===== src/rtl/johnson_code_monitor.sv =====
// Johnson code monitor: decodes a stream of 4-bit Johnson counter values,
// tracks step-by-step sequencing through HUNT / ACQUIRE / LOCKED states and
// reports illegal codes, sequence breaks and 7->0 wraps. Every output is
// registered and appears exactly one clock after the sampling edge.
// Optional feature: define JOHNSON_MON_ERRCNT_EN to build a saturating
// 8-bit error counter; without it err_count is tied to zero.
module johnson_code_monitor #(
  parameter int LOCK_CNT   = 3,
  parameter int UNLOCK_CNT = 2
) (
  input  logic       clk,
  input  logic       reset,
  input  logic       code_valid,
  input  logic [3:0] code,
  output logic [2:0] phase,
  output logic       phase_valid,
  output logic       locked,
  output logic       illegal_err,
  output logic       seq_err,
  output logic       wrap,
  output logic [7:0] err_count
);

  typedef enum logic [1:0] {
    ST_HUNT    = 2'd0,
    ST_ACQUIRE = 2'd1,
    ST_LOCKED  = 2'd2
  } state_t;

  localparam logic [3:0] LOCK_CNT_C   = LOCK_CNT[3:0];
  localparam logic [3:0] UNLOCK_CNT_C = UNLOCK_CNT[3:0];

  // Returns {legal, step}; step is 0 for the eight non-Johnson patterns.
  function automatic logic [3:0] decode_johnson(input logic [3:0] c);
    logic [3:0] result;
    case (c)
      4'b0000: result = {1'b1, 3'd0};
      4'b0001: result = {1'b1, 3'd1};
      4'b0011: result = {1'b1, 3'd2};
      4'b0111: result = {1'b1, 3'd3};
      4'b1111: result = {1'b1, 3'd4};
      4'b1110: result = {1'b1, 3'd5};
      4'b1100: result = {1'b1, 3'd6};
      4'b1000: result = {1'b1, 3'd7};
      default: result = {1'b0, 3'd0};
    endcase
    return result;
  endfunction

  state_t     r_state;
  logic [2:0] r_ref_phase;
  logic [3:0] r_good;
  logic [3:0] r_bad;
  logic [2:0] r_phase;
  logic       r_phase_valid;
  logic       r_locked;
  logic       r_illegal_err;
  logic       r_seq_err;
  logic       r_wrap;

  state_t     w_state_nxt;
  logic [2:0] w_ref_phase_nxt;
  logic [3:0] w_good_nxt;
  logic [3:0] w_bad_nxt;
  logic [2:0] w_phase_nxt;
  logic       w_phase_valid;
  logic       w_illegal_err;
  logic       w_seq_err;
  logic       w_wrap;

  logic [3:0] w_dec;
  logic       w_legal;
  logic [2:0] w_dec_phase;
  logic [2:0] w_expected;
  logic       w_in_seq;
  logic [3:0] w_good_inc;
  logic [3:0] w_bad_inc;

  assign w_dec       = decode_johnson(code);
  assign w_legal     = w_dec[3];
  assign w_dec_phase = w_dec[2:0];
  assign w_expected  = r_ref_phase + 3'd1;
  assign w_in_seq    = w_legal && (w_dec_phase == w_expected);
  assign w_good_inc  = r_good + 4'd1;
  assign w_bad_inc   = r_bad + 4'd1;

  // Next-state and next-output logic for one sampled code.
  always_comb begin
    w_state_nxt     = r_state;
    w_ref_phase_nxt = r_ref_phase;
    w_good_nxt      = r_good;
    w_bad_nxt       = r_bad;
    w_phase_nxt     = r_phase;
    w_phase_valid   = 1'b0;
    w_illegal_err   = 1'b0;
    w_seq_err       = 1'b0;
    w_wrap          = 1'b0;
    if (code_valid) begin
      // phase follows every legal code regardless of tracking state
      if (w_legal) begin
        w_phase_nxt   = w_dec_phase;
        w_phase_valid = 1'b1;
      end else begin
        w_phase_nxt   = r_phase;
        w_phase_valid = 1'b0;
      end
      case (r_state)
        ST_HUNT: begin
          if (w_legal) begin
            w_ref_phase_nxt = w_dec_phase;
            w_good_nxt      = 4'd0;
            w_state_nxt     = ST_ACQUIRE;
          end else begin
            w_illegal_err = 1'b1;
          end
        end
        ST_ACQUIRE: begin
          if (w_in_seq) begin
            w_ref_phase_nxt = w_dec_phase;
            w_good_nxt      = w_good_inc;
            if (w_good_inc == LOCK_CNT_C) begin
              w_state_nxt = ST_LOCKED;
              w_bad_nxt   = 4'd0;
            end else begin
              w_state_nxt = ST_ACQUIRE;
            end
          end else if (w_legal) begin
            // restart acquisition anchored on the new code
            w_seq_err       = 1'b1;
            w_ref_phase_nxt = w_dec_phase;
            w_good_nxt      = 4'd0;
          end else begin
            w_illegal_err = 1'b1;
            w_state_nxt   = ST_HUNT;
          end
        end
        ST_LOCKED: begin
          if (w_in_seq) begin
            w_bad_nxt       = 4'd0;
            w_ref_phase_nxt = w_dec_phase;
            w_wrap          = (r_ref_phase == 3'd7);
          end else begin
            if (w_legal) begin
              // resync the reference to the observed code
              w_seq_err       = 1'b1;
              w_ref_phase_nxt = w_dec_phase;
            end else begin
              w_illegal_err = 1'b1;
            end
            w_bad_nxt = w_bad_inc;
            if (w_bad_inc == UNLOCK_CNT_C) begin
              w_state_nxt = ST_HUNT;
            end else begin
              w_state_nxt = ST_LOCKED;
            end
          end
        end
        default: begin
          w_state_nxt = ST_HUNT;
        end
      endcase
    end else begin
      w_state_nxt = r_state;
    end
  end

  // State, tracking counters and registered outputs.
  always_ff @(posedge clk) begin
    if (reset) begin
      r_state       <= ST_HUNT;
      r_ref_phase   <= 3'd0;
      r_good        <= 4'd0;
      r_bad         <= 4'd0;
      r_phase       <= 3'd0;
      r_phase_valid <= 1'b0;
      r_locked      <= 1'b0;
      r_illegal_err <= 1'b0;
      r_seq_err     <= 1'b0;
      r_wrap        <= 1'b0;
    end else begin
      r_state       <= w_state_nxt;
      r_ref_phase   <= w_ref_phase_nxt;
      r_good        <= w_good_nxt;
      r_bad         <= w_bad_nxt;
      r_phase       <= w_phase_nxt;
      r_phase_valid <= w_phase_valid;
      r_locked      <= (w_state_nxt == ST_LOCKED);
      r_illegal_err <= w_illegal_err;
      r_seq_err     <= w_seq_err;
      r_wrap        <= w_wrap;
    end
  end

`ifdef JOHNSON_MON_ERRCNT_EN
  logic [7:0] r_err_count;

  // Saturating count of registered error pulses, cleared only by reset.
  always_ff @(posedge clk) begin
    if (reset) begin
      r_err_count <= 8'd0;
    end else if ((w_illegal_err || w_seq_err) && (r_err_count != 8'd255)) begin
      r_err_count <= r_err_count + 8'd1;
    end else begin
      r_err_count <= r_err_count;
    end
  end

  assign err_count = r_err_count;
`else
  assign err_count = 8'd0;
`endif

  assign phase       = r_phase;
  assign phase_valid = r_phase_valid;
  assign locked      = r_locked;
  assign illegal_err = r_illegal_err;
  assign seq_err     = r_seq_err;
  assign wrap        = r_wrap;

endmodule


===== config.mk =====
export PLATFORM = asap7
export DESIGN_NAME = johnson_code_monitor
export DESIGN_NICKNAME = d
export VERILOG_FILES = /design/src/rtl/johnson_code_monitor.sv
export SDC_FILE = /design/constraint.sdc
export NUM_CORES = 1
export LEC_CHECK = 0
export BUFFER_PORTS_ARGS = -buffer_cell BUFx2_ASAP7_75t_R
export CORE_ASPECT_RATIO = 1.25
export CORE_UTILIZATION = 62
export CORNER = WC
export CTS_CLUSTER_DIAMETER = 15
export DETAILED_ROUTE_END_ITERATION = 6
export HOLD_SLACK_MARGIN = 5.0
export PLACE_DENSITY = 0.92
export SYNTH_ARGS = -nofsm -noshare
export SYNTH_HDL_FRONTEND = slang
export SYNTH_SLANG_ARGS = --single-unit

===== constraint.sdc =====
# times in ps, capacitances in fF
create_clock -name clk -period 854 [get_ports clk]
set_clock_uncertainty 20 [all_clocks]
set_input_delay 85.4 -clock clk [delete_from_list [all_inputs] [get_ports clk]]
set_output_delay 85.4 -clock clk [all_outputs]
set_load 1 [all_outputs]

# Word level (Yosys, flattened, before mapping)
# Memories as Yosys holds them, arrays and structs flattened.
# Index checks and enable logic that the tools add are counted.
dict set report op_classes {
  add_sub_neg 3
  n_eq_ne 9
  muxes 22
  n_bitwise 4
  reduce_logical 13
}
# operator n
set op_table {}
lappend op_table {{4-bit 2-to-1 mux} 5}
lappend op_table {{4-bit one-hot mux with 2 select lines} 2}
lappend op_table {{2-bit 2-to-1 mux} 7}
lappend op_table {{4-bit by 1-bit adder with 4-bit output, second input constant} 2}
lappend op_table {{4-bit by 2-bit equality test with 1-bit output, second input constant} 2}
lappend op_table {{4-bit OR reduction} 2}
lappend op_table {{3-bit 2-to-1 mux} 2}
lappend op_table {{2-bit one-hot mux with 3 select lines} 1}
lappend op_table {{3-bit one-hot mux with 2 select lines} 1}
lappend op_table {{2-bit AND reduction} 3}
lappend op_table {{2-bit nonzero test} 3}
lappend op_table {{2-bit equality test, second input constant} 2}
lappend op_table {{2-bit inequality test, second input constant} 2}
lappend op_table {{1-bit NOT} 4}
lappend op_table {{4-bit AND reduction} 1}
lappend op_table {{2-bit OR reduction} 2}
lappend op_table {{3-bit by 1-bit adder with 3-bit output, second input constant} 1}
lappend op_table {{3-bit equality test} 1}
lappend op_table {{3-bit equality test, second input constant} 1}
lappend op_table {{1-bit 2-to-1 mux} 3}
lappend op_table {{2-bit by 1-bit equality test with 1-bit output, second input constant} 1}
lappend op_table {{2-bit zero test} 1}
lappend op_table {{1-bit one-hot mux with 2 select lines} 1}
lappend op_table {{1-bit logical AND} 1}
dict set report word_totals {
  register_bits 21
  romBits 64
  input_bits 7
  output_inout_bits 16
  word_cells 62
  memories 1
}
# memory words width rd rd_clocked_by_memory_dff wr line
set memory_table {}
lappend memory_table {{(no name shown)} 16 4 1 0 0 36} ;# case (c)

# Logic depth before layout (Yosys ltp)
dict set report logic_depth {
  word_depth 7
  mapped_depth 9
  depth_no_buf 7
}

# Least setup slack after synthesis
# No wires, ideal clock.
dict set report synth_path {
  path_type {input to register}
  start {input code[3]}
  end {register r_locked, in the netlist locked}
  setup_time_ps 26.8
  arrival_ps 450.3
  required_time_ps 807.2
  path_slack_ps 356.8
  cell_stages 9
  n_path_buf 2
  path_cell_list {BUFx12f > XNOR2x1 > AND3x1 > OR5x1 > NAND2x2 > AND3x4 > AO32x1 > OA211x2 > BUFx6f}
}
dict set report synth_via {
  elab_chain_len 7
  word_cells_on_any_way 10
  cone_classes {eq/ne (2); mux (6); reduce/logical (1); memory (1)}
}
# item line
set synth_lines {}
lappend synth_lines {{start, declared} 14} ;# input logic [3:0] code,
lappend synth_lines {{memory read 16 x 4 bit *} --}
lappend synth_lines {{3-bit equality test} 83} ;# assign w_in_seq = w_legal && (w_dec_phase == w_expected);
lappend synth_lines {{1-bit logical AND} 83}
lappend synth_lines {{2-bit 2-to-1 mux (on tied branches)} {138, 118}}
lappend synth_lines {{2-bit one-hot mux with 3 select lines *} 107} ;# case (r_state)
lappend synth_lines {{2-bit 2-to-1 mux *} 98} ;# if (code_valid) begin
lappend synth_lines {{2-bit equality test *} 187} ;# r_locked <= (w_state_nxt == ST_LOCKED);
lappend synth_lines {{end signal, assigned} 187}
lappend synth_lines {{end, declared} 56} ;# logic r_locked;
# Every way passes the cells marked *; elsewhere a longest branch is shown, timed or not.
# A chain may end at the register's enable or synchronous reset.

# Worst setup path after layout
dict set report layout_path {
  start {register r_ref_phase[1]}
  end {register r_bad[3]}
}
dict set report layout_via {
  elab_chain_len 5
  word_cells_on_any_way 7
  cone_classes {add/sub (1); eq/ne (2); mux (2); reduce/logical (2)}
}
# item line
set layout_lines {}
lappend layout_lines {{start, declared} 51} ;# logic [2:0] r_ref_phase;
lappend layout_lines {{start signal, assigned} 182} ;# r_ref_phase <= w_ref_phase_nxt;
lappend layout_lines {{3-bit by 1-bit adder with 3-bit output *} 82} ;# assign w_expected = r_ref_phase + 3'd1;
lappend layout_lines {{3-bit equality test *} 83}
lappend layout_lines {{1-bit logical AND *} 83}
lappend layout_lines {{2-bit inequality test (no line) or 4-bit 2-to-1 mux (tied branches)} --}
lappend layout_lines {{4-bit AND reduction (no line) or 4-bit one-hot mux with 2 select lines (tied branches)} --}
lappend layout_lines {{end signal, assigned} 184} ;# r_bad <= w_bad_nxt;
lappend layout_lines {{end, declared} 53} ;# logic [3:0] r_bad;
# Marks and branches as above.

==> results.tsv <==
stage	metric	value	unit
setup_path	cp.buffers_inverters	1	
synth	ys_warn_count	1	
placement	gp_congestion	0.534	
power	p_int	0.0000352	W
timing	rsz0062_at_grt	no	
timing	fmax	1.81	GHz
setup_path	cp_max_fo	10	
power	p_comb_share	22.4	%
layout	n_antenna_cell	0	
setup_path	critical_path.max_stage_delay	142	ps
clock_network	cts_tree	built	
timing	post-route-period-util	64.8	%
layout	layout-drive-gt1-share	30.9	%
synth	synthArstFlopShare	0	%
floorplan	dieWidth	7.34	µm
placement	dpl-instance-area	22.7	µm²
synth	syn_area	22.1	µm²
setup_path	cpMaxStageDelayCell	DFFHQNx1	
run_status	status	finished clean	
placement	port-buffer-count	14	
floorplan	start_util	64.5	%
global_routing	grt_max_degree	13	
timing	period_minus_slack	553	ps
synth	synth.distinct_cells	39	
timing	setup_viol	0	
clock_network	clk_pin_slew	58	ps
setup_path	end_kind	flip-flop	
routing	drt.antenna.violating_nets	0	
power	leakagePower	270	nW
clock_network	htreeDepth	1	
routing	wire_per_inst	1.54	µm
timing	hold_violations	0	
placement	dp_hpwl	299	µm
clock_network	ctsHoldBuffers	0	
setup_path	cp-start-kind	flip-flop	
clock_network	cts_root_buf	BUFx2	
timing	drv_slew	0	
clock_network	cts.sink_count	21	
timing	relSlewSlack	57.9	%
synth	synth_sequential_area_ratio	27.7	%
synth	ys_ff_latch	21	
clock_network	cts_setup_buffers	0	
power	power.sequential.fraction	49.4	%
timing	final.setup.worst_slack	301	ps
floorplan	dieHeight	8.68	µm
global_routing	grt_pass1_wl	620	µm
layout	fin_area	23.2	µm²
routing	vias	1469	
floorplan	core	34.3	µm²
power	net-switching-power	0.0000142	W
floorplan	io_pins	23	
timing	fin_tns_setup	0	ps
setup_path	crit_family	simple AND/OR/NAND/NOR gates	
job	maxCapViolations	0	
synth	synth_ff_type	DFFHQNx1	
setup_path	crit_type	reg2reg	
routing	via_per_inst	6.22	
clock_network	numCtsBuffers	3	
global_routing	grt.total_usage	7.56	%
power	p_per_area	2140	nW/µm²
clock_network	worstSkewPairLatency	71	ps
routing	firstDrtPassIters	4	
routing	drt_iter0_drc	34	
routing	wirelength	364	µm
clock_network	post_cts_resized	0	
global_routing	first_global_vias	1459	
global_routing	grt_overflow_total	0	
setup_path	path_cells	INVx2 > OA211x2 > OR5x1 > NAND2x2 > AO32x1 > AND4x1 > AO21x2	
worst_hold_path	hold_class	in2reg	
clock_network	clk_path_buf_depth	2	
setup_path	worstPathRequired	893	ps
routing	drc	0	
power	p_sw_share	28.6	%
floorplan	dieArea	63.7	µm²
layout	area_growth	4.75	%
synth	avgSynthCellArea	0.120	µm²
setup_path	ff2ff_setup_slack	301	ps
power	peakVddDrop	0.00136	V
power	clkPwrFrac	28.2	%
timing	tightest_slew	135	ps
floorplan	row_count	24	
synth	post_synth_inst_count	184	
setup_path	arrival	592	ps
placement	pre_cts_slack	305	ps
layout	finalNetCount	196	
through the flow:
| stage | power, W | util (%) | hold WS, ps | cells |
|---|---|---|---|---|
| after global placement | 0.0000363 | 66.3 | 66.3 | 232 |
| after global routing | 0.0000511 | 67.5 | 13.2 | 236 |
| after floorplan | 0.0000360 | - | 62.2 | 191 |
| final | 0.0000496 | 67.5 | 19.5 | 236 |
| after CTS | 0.0000495 | 67.5 | 17.9 | 236 |
| after detailed placement | 0.0000365 | 66.3 | 64.7 | 232 |
cell families after synthesis:
logic type,share of synthesized area (%)
buffers and inverters,13.9
AO/OA/AOI/OAI,23.8
AND/OR/NAND/NOR,32.1
XOR/XNOR,2.31
other,0.198
flip-flops,27.7
synthesized netlist by cell type (3+ instances only):
cell type | count | share of area [%]
DFFHQNx1 | 21 | 28
INVx1 | 21 | 4.2
AND2x2 | 14 | 5.5
NOR2x1 | 14 | 5.5
BUFx2 | 12 | 4.0
NAND2x1 | 11 | 4.4
OAI21x1 | 8 | 4.2
AND3x1 | 7 | 2.8
AND4x1 | 7 | 3.2
AO21x1 | 7 | 2.8
OA21x2 | 6 | 2.8
AND5x1 | 5 | 2.6
AOI21x1 | 5 | 2.6
OA211x2 | 4 | 2.1
OR3x1 | 4 | 1.6
AO32x1 | 3 | 1.6
BUFx4f | 3 | 1.6
BUFx6f | 3 | 2.0
OAI22x1 | 3 | 2.0
cell usage in the layout (no fill, tap or decap), drive strengths merged:
| cell type | n |
|---|---|
| AND5 | 5 |
| NOR3 | 1 |
| AOI211 | 2 |
| OA31 | 2 |
| OA22 | 1 |
| AND3 | 9 |
| OA21 | 6 |
| TIELO | 8 |
| OA211 | 4 |
| OR2 | 4 |
| AND2 | 15 |
| OR5 | 2 |
| NOR2 | 14 |
| AOI21 | 5 |
| BUF | 18 |
| AO31 | 1 |
| INV | 22 |
| DFFHQN | 21 |
| AND4 | 7 |
| NAND2 | 12 |
| OAI22 | 3 |
| OAI21 | 8 |
| AO21 | 8 |
| XNOR2 | 3 |
| AO32 | 3 |
| OR3 | 4 |
power groups by stage:
stage	registers [W]	logic, W	clock network [W]
finish	0.0000245	0.0000111	0.0000140
global route	0.0000246	0.0000116	0.0000149
CTS	0.0000245	0.0000111	0.0000139
detailed placement	0.0000255	0.0000110	0
global placement	0.0000255	0.0000108	0
floorplan	0.0000251	0.0000108	0
state kept, by name, indices dropped and copies added (netlist names):
signal and cells:
illegal_err 1, locked 1, phase 3, phase_valid 1, r_bad 4, r_good 4, r_ref_phase 3, r_state 2
seq_err 1, wrap 1
final cells by class:
| cell class | instances | area [µm²] |
|---|---|---|
| tap | 48 | 1.40 |
| sequential | 21 | 6.12 |
| fill | 175 | 11.1 |
| clock buffer | 4 | 0.423 |
| tie | 8 | 0.350 |
| timing repair buffer | 14 | 1.02 |
| multi-input combinational | 119 | 12.9 |
| inverter | 22 | 0.977 |
final timing paths:
kind              cells after the start    endpoint      startpoint
setup / recovery                      7    r_bad[3]  r_ref_phase[1]
hold / removal                        2  r_state[0]           reset
setup reg to reg                      7    r_bad[3]  r_ref_phase[1]
hold reg to reg                       1    phase[2]        phase[2]
layer usage:
layer | global-route usage, % | routed length [µm] | vias up
M2 | 14.4 | 115 | 763
M7 | 0 | 0 | -
M1 | - | - | 615
M3 | 16.8 | 204 | 72
M5 | 3.43 | 18 | 0
M6 | 0 | 0 | 0
M4 | 1.63 | 25 | 19
Power figures use the tool's default switching activity.
